**src/rtl/hazard_ctrl_if.sv**
```systemverilog
// Pipeline-side signal bundle for the hazard controller: register fields and qualifiers in,
// stall/flush/forward controls and statistics out.
interface hazard_ctrl_if #(
  parameter int REG_AW = 3,
  parameter int STAT_W = 16
);
  logic [REG_AW-1:0] i_src1_d;
  logic [REG_AW-1:0] i_src2_d;
  logic              i_use1_d;
  logic              i_use2_d;
  logic              i_branch_d;
  logic [REG_AW-1:0] i_src1_e;
  logic [REG_AW-1:0] i_src2_e;
  logic              i_use1_e;
  logic              i_use2_e;
  logic [REG_AW-1:0] i_rd_e;
  logic              i_reg_write_e;
  logic              i_mem_read_e;
  logic              i_flag_write_e;
  logic              i_branch_taken_e;
  logic [REG_AW-1:0] i_rd_w;
  logic              i_reg_write_w;

  logic              o_stall_pc;
  logic              o_stall_f;
  logic              o_stall_d;
  logic              o_stall_e;
  logic              o_flush_f;
  logic              o_flush_d;
  logic              o_flush_e;
  logic [1:0]        o_forward_a;
  logic [1:0]        o_forward_b;
  logic              o_fwd_dec_a;
  logic              o_fwd_dec_b;
  logic              o_alu_en;
  logic              o_busy;
  logic [STAT_W-1:0] o_stall_cnt;
  logic [STAT_W-1:0] o_flush_cnt;

  modport master (
    output i_src1_d, i_src2_d, i_use1_d, i_use2_d, i_branch_d,
    output i_src1_e, i_src2_e, i_use1_e, i_use2_e, i_rd_e,
    output i_reg_write_e, i_mem_read_e, i_flag_write_e, i_branch_taken_e,
    output i_rd_w, i_reg_write_w,
    input  o_stall_pc, o_stall_f, o_stall_d, o_stall_e,
    input  o_flush_f, o_flush_d, o_flush_e,
    input  o_forward_a, o_forward_b, o_fwd_dec_a, o_fwd_dec_b,
    input  o_alu_en, o_busy, o_stall_cnt, o_flush_cnt
  );

  modport slave (
    input  i_src1_d, i_src2_d, i_use1_d, i_use2_d, i_branch_d,
    input  i_src1_e, i_src2_e, i_use1_e, i_use2_e, i_rd_e,
    input  i_reg_write_e, i_mem_read_e, i_flag_write_e, i_branch_taken_e,
    input  i_rd_w, i_reg_write_w,
    output o_stall_pc, o_stall_f, o_stall_d, o_stall_e,
    output o_flush_f, o_flush_d, o_flush_e,
    output o_forward_a, o_forward_b, o_fwd_dec_a, o_fwd_dec_b,
    output o_alu_en, o_busy, o_stall_cnt, o_flush_cnt
  );
endinterface

```
**src/rtl/hazard_ctrl_unit.sv**
```systemverilog
// Hazard controller for the F/D/E/W MINI-RISC pipeline: W->E/W->D forwarding, load-use and
// flag stalls, multi-cycle taken-branch flushes, and saturating stall/flush statistics.
module hazard_ctrl_unit #(
  parameter int REG_AW     = 3,
  parameter int LOAD_LAT   = 1,
  parameter int BR_FLUSH   = 2,
  parameter int R0_IS_ZERO = 0,
  parameter int STAT_W     = 16
) (
  input logic          clk,
  input logic          rst_n,
  hazard_ctrl_if.slave bus
);
  localparam int MAX_CNT = (LOAD_LAT > BR_FLUSH) ? LOAD_LAT : BR_FLUSH;
  localparam int CW      = $clog2(MAX_CNT + 1);

  typedef enum logic [1:0] {
    S_IDLE     = 2'd0,
    S_LD_STALL = 2'd1,
    S_BR_FLUSH = 2'd2
  } state_t;

  state_t            r_state;
  logic [CW-1:0]     r_cnt;
  logic              r_flush_d_prev;
  logic [STAT_W-1:0] r_stall_cnt;
  logic [STAT_W-1:0] r_flush_cnt;

  logic [REG_AW-1:0] w_src_e [2];
  logic [REG_AW-1:0] w_src_d [2];
  logic              w_use_e [2];
  logic              w_use_d [2];
  logic              w_fwd_e [2];
  logic              w_fwd_d [2];
  logic              w_lu_op [2];
  logic              w_lu;
  logic              w_fh;
  logic              w_taken;
  logic              w_stall;
  logic              w_flush;

  // A hard-wired r0 never carries a real value, so it must neither forward nor stall.
  function automatic logic match(input logic [REG_AW-1:0] a, input logic [REG_AW-1:0] b);
    return (a == b) && !((R0_IS_ZERO != 0) && (a == '0));
  endfunction

  assign w_src_e[0] = bus.i_src1_e;
  assign w_src_e[1] = bus.i_src2_e;
  assign w_src_d[0] = bus.i_src1_d;
  assign w_src_d[1] = bus.i_src2_d;
  assign w_use_e[0] = bus.i_use1_e;
  assign w_use_e[1] = bus.i_use2_e;
  assign w_use_d[0] = bus.i_use1_d;
  assign w_use_d[1] = bus.i_use2_d;

  for (genvar gi = 0; gi < 2; gi++) begin : g_opnd
    assign w_fwd_e[gi] = bus.i_reg_write_w & w_use_e[gi] & match(bus.i_rd_w, w_src_e[gi]);
    assign w_fwd_d[gi] = bus.i_reg_write_w & w_use_d[gi] & match(bus.i_rd_w, w_src_d[gi]);
    assign w_lu_op[gi] = w_use_d[gi] & match(bus.i_rd_e, w_src_d[gi]);
  end

  assign w_lu    = bus.i_mem_read_e & bus.i_reg_write_e & (w_lu_op[0] | w_lu_op[1]);
  assign w_fh    = bus.i_branch_d & bus.i_flag_write_e;
  assign w_taken = bus.i_branch_taken_e;

  // A taken branch always wins; an in-progress flush ignores stall requests entirely.
  always_comb begin
    w_stall = 1'b0;
    w_flush = 1'b0;
    case (r_state)
      S_IDLE: begin
        if (w_taken)            w_flush = 1'b1;
        else if (w_lu || w_fh)  w_stall = 1'b1;
      end
      S_LD_STALL: begin
        if (w_taken) w_flush = 1'b1;
        else         w_stall = 1'b1;
      end
      S_BR_FLUSH: w_flush = 1'b1;
      default: ;
    endcase
  end

  always_ff @(posedge clk or negedge rst_n) begin
    if (!rst_n) begin
      r_state        <= S_IDLE;
      r_cnt          <= '0;
      r_flush_d_prev <= 1'b0;
      r_stall_cnt    <= '0;
      r_flush_cnt    <= '0;
    end else begin
      r_flush_d_prev <= w_stall | w_flush;
      if (w_stall && (r_stall_cnt != '1)) r_stall_cnt <= r_stall_cnt + 1'b1;
      if (w_taken && (r_flush_cnt != '1)) r_flush_cnt <= r_flush_cnt + 1'b1;

      case (r_state)
        S_IDLE: begin
          if (w_taken) begin
            if (BR_FLUSH > 1) begin
              r_state <= S_BR_FLUSH;
              r_cnt   <= CW'(BR_FLUSH - 1);
            end
          end else if (w_lu && (LOAD_LAT > 1)) begin
            r_state <= S_LD_STALL;
            r_cnt   <= CW'(LOAD_LAT - 1);
          end
        end
        S_LD_STALL: begin
          if (w_taken) begin
            if (BR_FLUSH > 1) begin
              r_state <= S_BR_FLUSH;
              r_cnt   <= CW'(BR_FLUSH - 1);
            end else begin
              r_state <= S_IDLE;
            end
          end else begin
            r_cnt <= r_cnt - 1'b1;
            if (r_cnt == CW'(1)) r_state <= S_IDLE;
          end
        end
        S_BR_FLUSH: begin
          if (w_taken) begin
            r_cnt <= CW'(BR_FLUSH - 1);
          end else begin
            r_cnt <= r_cnt - 1'b1;
            if (r_cnt == CW'(1)) r_state <= S_IDLE;
          end
        end
        default: r_state <= S_IDLE;
      endcase
    end
  end

  // Every control output is gated by rst_n so it drops the moment reset is asserted.
  assign bus.o_stall_pc  = rst_n & w_stall;
  assign bus.o_stall_f   = rst_n & w_stall;
  assign bus.o_stall_d   = 1'b0;
  assign bus.o_stall_e   = 1'b0;
  assign bus.o_flush_f   = rst_n & w_flush;
  assign bus.o_flush_d   = rst_n & (w_stall | w_flush);
  assign bus.o_flush_e   = 1'b0;
  assign bus.o_forward_a = {rst_n & w_fwd_e[0], 1'b0};
  assign bus.o_forward_b = {rst_n & w_fwd_e[1], 1'b0};
  assign bus.o_fwd_dec_a = rst_n & w_fwd_d[0];
  assign bus.o_fwd_dec_b = rst_n & w_fwd_d[1];
  assign bus.o_alu_en    = rst_n & ~r_flush_d_prev;
  assign bus.o_busy      = rst_n & (r_state != S_IDLE);
  assign bus.o_stall_cnt = r_stall_cnt;
  assign bus.o_flush_cnt = r_flush_cnt;
endmodule
```
**src/flat_wrapper.sv**
```systemverilog
// flat-port wrapper written by rule: the top's interface ports become plain ports
module hazard_ctrl_unit_flat 
#(
  parameter int REG_AW     = 3,
  parameter int LOAD_LAT   = 1,
  parameter int BR_FLUSH   = 2,
  parameter int R0_IS_ZERO = 0,
  parameter int STAT_W     = 16
)
  (clk, rst_n, bus_i_src1_d, bus_i_src2_d, bus_i_use1_d, bus_i_use2_d, bus_i_branch_d, bus_i_src1_e, bus_i_src2_e, bus_i_use1_e, bus_i_use2_e, bus_i_rd_e, bus_i_reg_write_e, bus_i_mem_read_e, bus_i_flag_write_e, bus_i_branch_taken_e, bus_i_rd_w, bus_i_reg_write_w, bus_o_stall_pc, bus_o_stall_f, bus_o_stall_d, bus_o_stall_e, bus_o_flush_f, bus_o_flush_d, bus_o_flush_e, bus_o_forward_a, bus_o_forward_b, bus_o_fwd_dec_a, bus_o_fwd_dec_b, bus_o_alu_en, bus_o_busy, bus_o_stall_cnt, bus_o_flush_cnt);
  hazard_ctrl_if #(.REG_AW(REG_AW), .STAT_W(STAT_W)) bus_i ();
  input logic clk;
  input logic rst_n;
  input wire logic [$bits(bus_i.i_src1_d)-1:0] bus_i_src1_d;
  input wire logic [$bits(bus_i.i_src2_d)-1:0] bus_i_src2_d;
  input wire logic [$bits(bus_i.i_use1_d)-1:0] bus_i_use1_d;
  input wire logic [$bits(bus_i.i_use2_d)-1:0] bus_i_use2_d;
  input wire logic [$bits(bus_i.i_branch_d)-1:0] bus_i_branch_d;
  input wire logic [$bits(bus_i.i_src1_e)-1:0] bus_i_src1_e;
  input wire logic [$bits(bus_i.i_src2_e)-1:0] bus_i_src2_e;
  input wire logic [$bits(bus_i.i_use1_e)-1:0] bus_i_use1_e;
  input wire logic [$bits(bus_i.i_use2_e)-1:0] bus_i_use2_e;
  input wire logic [$bits(bus_i.i_rd_e)-1:0] bus_i_rd_e;
  input wire logic [$bits(bus_i.i_reg_write_e)-1:0] bus_i_reg_write_e;
  input wire logic [$bits(bus_i.i_mem_read_e)-1:0] bus_i_mem_read_e;
  input wire logic [$bits(bus_i.i_flag_write_e)-1:0] bus_i_flag_write_e;
  input wire logic [$bits(bus_i.i_branch_taken_e)-1:0] bus_i_branch_taken_e;
  input wire logic [$bits(bus_i.i_rd_w)-1:0] bus_i_rd_w;
  input wire logic [$bits(bus_i.i_reg_write_w)-1:0] bus_i_reg_write_w;
  output wire logic [$bits(bus_i.o_stall_pc)-1:0] bus_o_stall_pc;
  output wire logic [$bits(bus_i.o_stall_f)-1:0] bus_o_stall_f;
  output wire logic [$bits(bus_i.o_stall_d)-1:0] bus_o_stall_d;
  output wire logic [$bits(bus_i.o_stall_e)-1:0] bus_o_stall_e;
  output wire logic [$bits(bus_i.o_flush_f)-1:0] bus_o_flush_f;
  output wire logic [$bits(bus_i.o_flush_d)-1:0] bus_o_flush_d;
  output wire logic [$bits(bus_i.o_flush_e)-1:0] bus_o_flush_e;
  output wire logic [$bits(bus_i.o_forward_a)-1:0] bus_o_forward_a;
  output wire logic [$bits(bus_i.o_forward_b)-1:0] bus_o_forward_b;
  output wire logic [$bits(bus_i.o_fwd_dec_a)-1:0] bus_o_fwd_dec_a;
  output wire logic [$bits(bus_i.o_fwd_dec_b)-1:0] bus_o_fwd_dec_b;
  output wire logic [$bits(bus_i.o_alu_en)-1:0] bus_o_alu_en;
  output wire logic [$bits(bus_i.o_busy)-1:0] bus_o_busy;
  output wire logic [$bits(bus_i.o_stall_cnt)-1:0] bus_o_stall_cnt;
  output wire logic [$bits(bus_i.o_flush_cnt)-1:0] bus_o_flush_cnt;
  assign bus_i.i_src1_d = bus_i_src1_d;
  assign bus_i.i_src2_d = bus_i_src2_d;
  assign bus_i.i_use1_d = bus_i_use1_d;
  assign bus_i.i_use2_d = bus_i_use2_d;
  assign bus_i.i_branch_d = bus_i_branch_d;
  assign bus_i.i_src1_e = bus_i_src1_e;
  assign bus_i.i_src2_e = bus_i_src2_e;
  assign bus_i.i_use1_e = bus_i_use1_e;
  assign bus_i.i_use2_e = bus_i_use2_e;
  assign bus_i.i_rd_e = bus_i_rd_e;
  assign bus_i.i_reg_write_e = bus_i_reg_write_e;
  assign bus_i.i_mem_read_e = bus_i_mem_read_e;
  assign bus_i.i_flag_write_e = bus_i_flag_write_e;
  assign bus_i.i_branch_taken_e = bus_i_branch_taken_e;
  assign bus_i.i_rd_w = bus_i_rd_w;
  assign bus_i.i_reg_write_w = bus_i_reg_write_w;
  assign bus_o_stall_pc = bus_i.o_stall_pc;
  assign bus_o_stall_f = bus_i.o_stall_f;
  assign bus_o_stall_d = bus_i.o_stall_d;
  assign bus_o_stall_e = bus_i.o_stall_e;
  assign bus_o_flush_f = bus_i.o_flush_f;
  assign bus_o_flush_d = bus_i.o_flush_d;
  assign bus_o_flush_e = bus_i.o_flush_e;
  assign bus_o_forward_a = bus_i.o_forward_a;
  assign bus_o_forward_b = bus_i.o_forward_b;
  assign bus_o_fwd_dec_a = bus_i.o_fwd_dec_a;
  assign bus_o_fwd_dec_b = bus_i.o_fwd_dec_b;
  assign bus_o_alu_en = bus_i.o_alu_en;
  assign bus_o_busy = bus_i.o_busy;
  assign bus_o_stall_cnt = bus_i.o_stall_cnt;
  assign bus_o_flush_cnt = bus_i.o_flush_cnt;
  hazard_ctrl_unit #(.REG_AW(REG_AW), .LOAD_LAT(LOAD_LAT), .BR_FLUSH(BR_FLUSH), .R0_IS_ZERO(R0_IS_ZERO), .STAT_W(STAT_W)) u_core (.clk(clk), .rst_n(rst_n), .bus(bus_i));
endmodule
```
**config.mk**
```make
export PLATFORM = asap7
export DESIGN_NAME = hazard_ctrl_unit_flat
export DESIGN_NICKNAME = d
export VERILOG_FILES = /design/src/rtl/hazard_ctrl_if.sv /design/src/rtl/hazard_ctrl_unit.sv /design/src/flat_wrapper.sv
export SDC_FILE = /design/constraint.sdc
export NUM_CORES = 1
export LEC_CHECK = 0
export BUFFER_PORTS_ARGS = -buffer_cell BUFx2_ASAP7_75t_R
export CAP_MARGIN = 20
export CORE_ASPECT_RATIO = 0.9
export CORE_UTILIZATION = 25
export CORNER = TC
export CTS_CLUSTER_DIAMETER = 5
export DETAILED_ROUTE_END_ITERATION = 7
export SYNTH_ARGS = -nofsm -noshare
export SYNTH_HDL_FRONTEND = slang
export SYNTH_SLANG_ARGS = --single-unit
```
**constraint.sdc**
```tcl
# times in ps, capacitances in fF
create_clock -name clk -period 460 [get_ports clk]
set_clock_uncertainty 20 [all_clocks]
set_input_delay 92 -clock clk [delete_from_list [all_inputs] [get_ports clk]]
set_output_delay 92 -clock clk [all_outputs]
set_load 10 [all_outputs]
```
==> results of run 1 <==
[final cells by class]
cell class                      instances  share of cell area
Tap cell                               80              0.0545
Multi-Input combinational cell        136               0.388
Timing Repair Buffer                   74               0.127
Sequential cell                        37               0.328
Inverter                               41              0.0422
Clock buffer                            7              0.0177
Tie cell                               42              0.0429
[logic make-up after synthesis]
| kind of cell | share of synthesized area |
|---|---|
| flip-flops | 0.420 |
| other | 0.00262 |
| XOR/XNOR | 0.206 |
| AND/OR/NAND/NOR | 0.222 |
| buffers and inverters | 0.0795 |
| AO/OA/AOI/OAI | 0.0691 |
[per-layer routing]
metal	vias to the layer above	global-route usage
M5	0	0.0230
M7	-	0
M2	1250	0.0956
M4	38	0.0263
M6	0	0
M3	128	0.0856
M1	909	-
[power groups by stage]
stage | clock (mW) | combinational (mW) | sequential [mW]
5_1_grt | 0.0634 | 0.357 | 0.209
3_3_place_gp | 0 | 0.345 | 0.208
3_5_place_dp | 0 | 0.346 | 0.208
4_1_cts | 0.0604 | 0.347 | 0.205
2_1_floorplan | 0 | 0.284 | 0.201
6_report | 0.0585 | 0.345 | 0.205
[sequential cells by signal (all words and copies together), names as in the netlist]
signal                  flops
u_core.bus.o_flush_cnt     16
u_core.r_state              2
u_core.bus.o_stall_cnt     16
u_core.r_flush_d_prev       1
u_core.r_cnt                2
[through the flow]
stage	hold slack, ps	std cells	utilization
finish	6.79	417	0.326
global route	4.65	417	0.326
CTS	5.56	417	0.326
detailed placement	43.7	410	0.320
global placement	41.4	410	0.320
floorplan	39.1	266	-
[layout by cell type, fill, tap and decap left out, drive strengths merged]
cell	count
AND2	8
AND3	10
AND4	11
AND5	8
AO21	6
AO221	1
AO32	1
AOI21	4
BUF	81
DFFASRHQN	37
INV	41
NAND2	4
NAND3	1
NOR2	9
NOR3	2
OA21	7
OA31	1
OAI21	1
OR2	1
OR3	9
OR4	6
OR5	4
TIEHI	37
TIELO	5
XNOR2	41
XOR2	1
[how the worst max path moves through the flow]
stage | start | end | cells after the start
final | u_core.r_state[0] | bus_o_stall_pc | 5
after global routing | u_core.r_state[0] | bus_o_stall_pc | 5
after CTS | u_core.r_state[0] | bus_o_stall_pc | 5
after detailed placement | bus_i_branch_taken_e | bus_o_stall_pc | 6
after global placement | bus_i_src2_d[1] | bus_o_stall_pc | 6
after floorplan | bus_i_branch_taken_e | bus_o_stall_pc | 7
[worst max-delay path: cells and delay by family (launching register included)]
family	cells	cell delay (ps)
compound gates	2	63
buf+inv	2	71
flops	1	75
simple gates	1	26
==> results.toml, run 1 <==
[floorplan]
pin_count = 77
row_count = 40
die_height_microns = 13.0
die_x_microns = 14.2
initial_core_util = 0.254
coreArea_sq_um = 131
die_area_sq_um = 184

[route]
vias = 2325
via_per_inst = 5.58
initialDrtViolationCount = 29
drt_first_pass_iters = 3
postRouteAntennaNets = 0
wl_per_cell_microns = 1.58
top_layer = "M5"
drc = 0
wl_m4_microns = 73
routed_wl_microns = 659
wl_m2_microns = 249
wl_m3_microns = 295

[sta]
max_slew_margin = 0.765
final-max-slew-violation-count = 0
hold_viol_final = 0
grt_setup_unrepaired = "false"
setup_viol = 0
setup_tns_ps = 0
worst_pin_slew_ps = 75.1
max_freq_mhz = 2470
period_minus_slack_ps = 405
fin_crit_sh = 0.879
layout_setup_ws_ps = 55.5

[worst_setup_path]
endpoint_kind = "output port"
start_kind = "flop"
cpPeakStageDelay_ps = 75
cp.arrival_ps = 293
required_ps = 348
cp_slowest_cell = "DFFASRHQNx1"
r2r-end = "u_core.bus.o_stall_cnt[9]"
path_cells = "INVx1, AO21x1, OA31x2, AND2x2, BUFx2"
cp_max_fo = 7
crit_type = "flop to output port"
r2r-start = "u_core.bus.o_stall_cnt[4]"
r2r_cells = 5
rrSetupSlack_ps = 123

[power]
internal_power_mw = 0.301
p_per_area_nw_per_um2 = 14200
seq_power_share = 0.337
power_frac_comb = 0.567
swShare = 0.506
leakagePower_nw = 30.2
power_frac_clock = 0.096
p_sw_mw = 0.307
ir_drop_mv = 3.17
finalPower_mw = 0.608

[clocking]
ctsHoldBuffers = 0
cts-root-buf = "BUFx4"
cts_resized = 0
insertion_delay_ps = 55
cts_tree = "done"
cts_inserted_buffers = 5
clkTransAtPathRegs_ps = 21
postCtsSetupBuffers = 0
cts_max_path_buffers = 2
clock-sinks = 37
cts_htree_levels = 2

[synthesis]
syn_area_sq_um = 33.4
synth_most_common_cell = "INVx1"
syn_avg_cell_area_sq_um = 0.148
synth_top_area_frac = 0.420
yosys-top-cells-count = "40 x INVx1, 37 x DFFASRHQNx1, 31 x XNOR2x2, 10 x XNOR2x1, 9 x NOR2x1"
synth_ff_type = "DFFASRHQNx1"
netlist_instances = 226
synth_seq_area_share = 0.420
synth_area_leaders = "DFFASRHQNx1 42%, XNOR2x2 15%, INVx1 5.2%"
synthArstFlopShare = 1.00
yosys.area.top_type = "DFFASRHQNx1"
synth.ff_latch_count = 37
synth_cell_types = 34
yosys_warnings = 1

[run_status]
status = "finished, final reports clean"

[worst_hold_path]
hp-class = "primary input to async pin"

[finish]
fin_area_sq_um = 42.8
fin_nets = 367
multi_input_area_sq_um = 16.6
regArea_sq_um = 14.0
diodes = 0
drive_gt1_frac = 0.421
synthToLayoutAreaGrowth_pct = 28.3
fillCellCount = 618

[grt]
grt_max_degree = 22
grt_pass1_wl_mm = 1.09
grt_pass1_vias = 2323
globalRoute.totalOverflow = 0
grt_util_all_layers = 0.0465

[placement]
portBuffers = 71
dpl.hpwl_microns = 544
dp_slack_ps = 57.3
placed_area_sq_um = 42.0
place_congestion = 0.544

[job]
maxCapViolCount = 0
(Power assumes the default switching activity.)
==> run 2, diff against run 1 <==
--- a/config.mk
+++ b/config.mk
@@ -5,13 +5,15 @@
 export SDC_FILE = /design/constraint.sdc
 export NUM_CORES = 1
 export LEC_CHECK = 0
-export BUFFER_PORTS_ARGS = -buffer_cell BUFx2_ASAP7_75t_R
+export ABC_CLOCK_PERIOD_IN_PS = 460
 export CAP_MARGIN = 20
 export CORE_ASPECT_RATIO = 0.9
+export CORE_MARGIN = 0.75
 export CORE_UTILIZATION = 25
 export CORNER = TC
 export CTS_CLUSTER_DIAMETER = 5
 export DETAILED_ROUTE_END_ITERATION = 7
+export DONT_BUFFER_PORTS = 1
 export SYNTH_ARGS = -nofsm -noshare
 export SYNTH_HDL_FRONTEND = slang
 export SYNTH_SLANG_ARGS = --single-unit
==> run 2 against run 1 <==
Net effect: power fell by 6.9%; non-clock buffer count fell by 72; cell area down 12%; wire length shrank 1.5%; clock-buffer cell count decreased by 1; die area fell by 7.2%; setup slack got worse by 22 ps; final cell count shrank 17%; global-route usage grew 0.20 points; worst hold slack gained 11 ps; clock power grew 8.9%; via count is 8.4% lower; critical path type unchanged.
==> results.toml, run 2 (same netlist as run 1, synthesis figures left out) <==
[placement]
place_inst = 337
portBuffers = 0
place_congestion = 0.578
dpl.hpwl_microns = 482

[sta]
period_minus_slack_ps = 426
max_freq_mhz = 2340
setup_tns_ps = 0
fin_crit_sh = 0.927
hold_viol_final = 0
final-max-slew-violation-count = 0
grt_setup_unrepaired = "false"
max_slew_margin = 0.434
setup_viol = 0
whs_ps = 17.5
worst_pin_slew_ps = 181

[route]
vias = 2129
postRouteAntennaNets = 0
via_per_inst = 6.15
wl_m3_microns = 298
drt_first_pass_iters = 2
wl_per_cell_microns = 1.88
wl_m4_microns = 79
drc = 0
routed_wl_microns = 649
wl_m2_microns = 241
initialDrtViolationCount = 38

[worst_setup_path]
r2r_cells = 5
cp.arrival_ps = 314
required_ps = 348
cp_max_fo = 7
endpoint_kind = "output port"
crit_type = "flop to output port"
start_kind = "flop"

[finish]
diodes = 0
synthToLayoutAreaGrowth_pct = 12.7
fin_util = 0.287
drive_gt1_frac = 0.267
final_cells = 346
fillCellCount = 585
final_common_cell = "INVx1"
fin_nets = 295
mostFrequentLayoutCells = "40 x INVx1, 37 x DFFASRHQNx1, 37 x TIEHIx1"

[clocking]
clock-sinks = 37
insertion_delay_ps = 57
cts_inserted_buffers = 5
clkTransAtPathRegs_ps = 26
cts-root-buf = "BUFx4"
cts_htree_levels = 2
postCtsSetupBuffers = 0
cts_tree = "done"
cts_max_path_buffers = 2
cts_resized = 0

[power]
finalPower_mw = 0.566
leakagePower_nw = 24.0
p_per_area_nw_per_um2 = 15000
ir_drop_mv = 1.97

[grt]
grt_util_all_layers = 0.0484
grt_pass1_wl_mm = 1.02
grt_max_degree = 38
grt_pass1_vias = 2019
globalRoute.totalOverflow = 0

[floorplan]
initial_core_util = 0.254
die_height_microns = 12.5
die_area_sq_um = 170
die_x_microns = 13.7
pin_count = 77
coreArea_sq_um = 131
row_count = 40

[worst_hold_path]
hold_path_depth = 2
hp-class = "primary input to flop"

[job]
maxCapViolCount = 0

[run_status]
status = "finished, final reports clean"
run 2: changes by cell type in the layout (fill, tap and decap cells not counted), sizes merged:
cell  delta
INV      +2
BUF     -73
run 2: power breakdown:
part	total, mW	internal, mW	switching (mW)
clock network	0.0637	0.0289	0.0349
logic	0.297	0.0829	0.214
registers	0.205	0.154	0.0508
run 2: routing by layer:
layer,GRT usage,share of wire
M7,0,0
M6,0,0
M5,0.0166,0.045
M4,0.0264,0.12
M3,0.0919,0.46
M2,0.104,0.37
run 2: final cells by class:
type,count,area (sq um),share of cell area
Clock inverter,2,0.160,0.00427
Tap cell,80,2.33,0.0620
Inverter,41,1.81,0.0481
Sequential cell,37,14.0,0.373
Multi-Input combinational cell,136,16.6,0.441
Timing Repair Buffer,2,0.160,0.00427
Clock buffer,6,0.685,0.0182
Tie cell,42,1.84,0.0489
run 2: timing repair:
action / CTS / global route
hold buffers: 1 / 0
setup endpoints to repair: 0 / 0
endpoints found under the hold margin: 37 / 0
run 2: final timing paths:
| path | startpoint | endpoint | slack (ps) |
|---|---|---|---|
| worst min-delay path | bus_i_branch_taken_e | u_core.bus.o_flush_cnt[9] | 17 |
| min in group asynchronous | rst_n | u_core.bus.o_flush_cnt[1] | 37 |
| worst min register to register | u_core.bus.o_stall_cnt[15] | u_core.bus.o_stall_cnt[15] | 42 |
| max in group asynchronous | rst_n | u_core.bus.o_stall_cnt[8] | 337 |
| worst max register to register | u_core.bus.o_stall_cnt[1] | u_core.bus.o_stall_cnt[8] | 115 |
| worst max-delay path | u_core.r_state[1] | bus_o_flush_d | 34 |
run 2: critical path, cell delays in order (launching register included):
cell and delay (ps):
DFFASRHQNx1 83, INVx1 35, AO21x1 31, AND2x2 44
AO21x1 62
run 2: metrics by stage:
| step | worst slack [ps] | cell area (sq um) |
|---|---|---|
| global placement | 88.6 | 36.7 |
| global route | 22.2 | 37.6 |
| floorplan | 18.0 | 35.1 |
| CTS | 30.8 | 37.6 |
| finish | 33.6 | 37.6 |
| detailed placement | 88.5 | 36.7 |
==> run 3, diff against run 2 <==
--- a/config.mk
+++ b/config.mk
@@ -9,11 +9,12 @@
 export CAP_MARGIN = 20
 export CORE_ASPECT_RATIO = 0.9
 export CORE_MARGIN = 0.75
-export CORE_UTILIZATION = 25
+export CORE_UTILIZATION = 50
 export CORNER = TC
-export CTS_CLUSTER_DIAMETER = 5
 export DETAILED_ROUTE_END_ITERATION = 7
 export DONT_BUFFER_PORTS = 1
+export PLACE_DENSITY = 0.68
+export RECOVER_POWER = 50
 export SYNTH_ARGS = -nofsm -noshare
 export SYNTH_HDL_FRONTEND = slang
 export SYNTH_SLANG_ARGS = --single-unit
==> run 3 against run 2 <==
Net effect: flip-flop and latch count stayed put; critical endpoint unchanged; highest routed layer unchanged; clock-buffer cell count stayed put; clock power is 22% lower.
==> results.toml, run 3 (same netlist as run 1, synthesis figures left out) <==
[clocking]
cts-root-buf = "BUFx2"
insertion_delay_ps = 52
postCtsSetupBuffers = 0
clock-sinks = 37
cts_max_path_buffers = 2
clkTransAtPathRegs_ps = 33
cts_resized = 0
cts_tree = "done"
cts_inserted_buffers = 5
ctsHoldBuffers = 1
cts_htree_levels = 2

[sta]
fin_crit_sh = 0.915
grt_setup_unrepaired = "false"
max_freq_mhz = 2380
period_minus_slack_ps = 421
hold_viol_final = 0
setup_viol = 0
setup_tns_ps = 0
final-max-slew-violation-count = 0
max_slew_margin = 0.488
worst_pin_slew_ps = 164

[grt]
grt_pass1_wl_microns = 897
grt_max_degree = 38
grt_pass1_vias = 1951
globalRoute.totalOverflow = 0
grt_util_all_layers = 0.0756

[power]
ir_drop_mv = 3.40
finalPower_mw = 0.549
leakagePower_nw = 23.6
p_per_area_nw_per_um2 = 15000

[floorplan]
die_x_microns = 10.1
pin_count = 77
coreArea_sq_um = 64.9
row_count = 28
die_area_sq_um = 93.5
die_height_microns = 9.25
initial_core_util = 0.514

[worst_setup_path]
path_depth = 4
crit_type = "flop to output port"
cp_top_family = "compound AO/OA/AOI/OAI gates"
cp-startpoint = "u_core.r_state[1]"
crit_end = "bus_o_flush_d"
cpPeakStageDelay_ps = 84
start_kind = "flop"
critical_path.most_common_cell = "AO21x1"
r2r-start = "u_core.bus.o_stall_cnt[4]"
r2r_cells = 5
rrSetupSlack_ps = 117
r2r-end = "u_core.bus.o_stall_cnt[8]"
cp.arrival_ps = 309
cp_slowest_cell = "DFFASRHQNx1"
path_buf_inv = 1
required_ps = 348
cp_max_fo = 7
endpoint_kind = "output port"
path_cells = "INVx1, AO21x1, AND2x2, AO21x1"

[route]
postRouteAntennaNets = 0
initialDrtViolationCount = 83
top_layer = "M5"
wl_per_cell_microns = 1.75
vias = 2067
via_per_inst = 6.46
wl_m2_microns = 210
drt_first_pass_iters = 3
drc = 0
routed_wl_microns = 559
wl_m3_microns = 245
wl_m4_microns = 69

[finish]
diodes = 0
mostFrequentLayoutCells = "41 x INVx1, 37 x DFFASRHQNx1, 37 x TIEHIx1"
synthToLayoutAreaGrowth_pct = 9.70
fin_nets = 295
drive_gt1_frac = 0.258
final_common_cell = "INVx1"

[placement]
place_congestion = 0.558
portBuffers = 0
dpl.hpwl_microns = 432

[run_status]
status = "finished, final reports clean"

[worst_hold_path]
hp-class = "primary input to flop"

[job]
maxCapViolCount = 0
==> run 3: layer usage <==
layer  vias to the layer above  GRT usage
M1                         763          -
M4                          42     0.0412
M2                        1123      0.167
M7                           -          0
M6                           0          0
M5                           0     0.0321
M3                         139      0.135
==> run 3: through the flow <==
stage / instances / cell area, sq um / util / hold WS, ps / worst slack [ps]
after floorplan: 266 / 35.1 / - / 39.1 / 18.0
after global placement: 313 / 36.0 / 0.554 / 42.0 / 71.9
after detailed placement: 313 / 36.0 / 0.554 / 42.0 / 70.9
after CTS: 320 / 36.6 / 0.564 / 20.1 / 34.7
after global routing: 320 / 36.6 / 0.564 / 16.0 / 24.0
final: 320 / 36.6 / 0.564 / 21.9 / 39.1
==> run 3: layout make-up <==
cell class	count	area [sq um]
flip-flops and latches	37	14.0
tie cells	42	1.84
multi-input cells	136	16.6
repair buffers	2	0.146
clock buffers	6	0.569
inverters	41	1.79
well taps	56	1.63
fillers	341	28.3
==> run 3: how the worst min path moves through the flow <==
stage | end | start | slack [ps] | cells after the start
finish | u_core.r_cnt[0] | bus_i_branch_taken_e | 22 | 1
global route | u_core.r_cnt[0] | bus_i_branch_taken_e | 16 | 1
CTS | u_core.r_cnt[0] | bus_i_branch_taken_e | 20 | 1
detailed placement | u_core.bus.o_stall_cnt[15] | u_core.bus.o_stall_cnt[15] | 42 | 1
global placement | u_core.bus.o_stall_cnt[13] | u_core.bus.o_stall_cnt[13] | 42 | 1
floorplan | u_core.bus.o_stall_cnt[15] | u_core.bus.o_stall_cnt[15] | 39 | 1
==> run 3: worst register-to-register path: stages, from the launching register on <==
cell and delay, ps:
DFFASRHQNx1 82, OR5x1 62, OR4x1 44, OR3x2 57, AND4x2 32, XNOR2x2 28
==> run 3: report_power, final <==
| group | internal, mW | total (mW) | switching [mW] | leakage, nW |
|---|---|---|---|---|
| Combinational | 0.0827 | 0.296 | 0.213 | 16.0 |
| Clock | 0.0203 | 0.0494 | 0.0291 | 0.648 |
| Sequential | 0.154 | 0.204 | 0.0500 | 6.96 |
| Total | 0.257 | 0.549 | 0.292 | 23.6 |
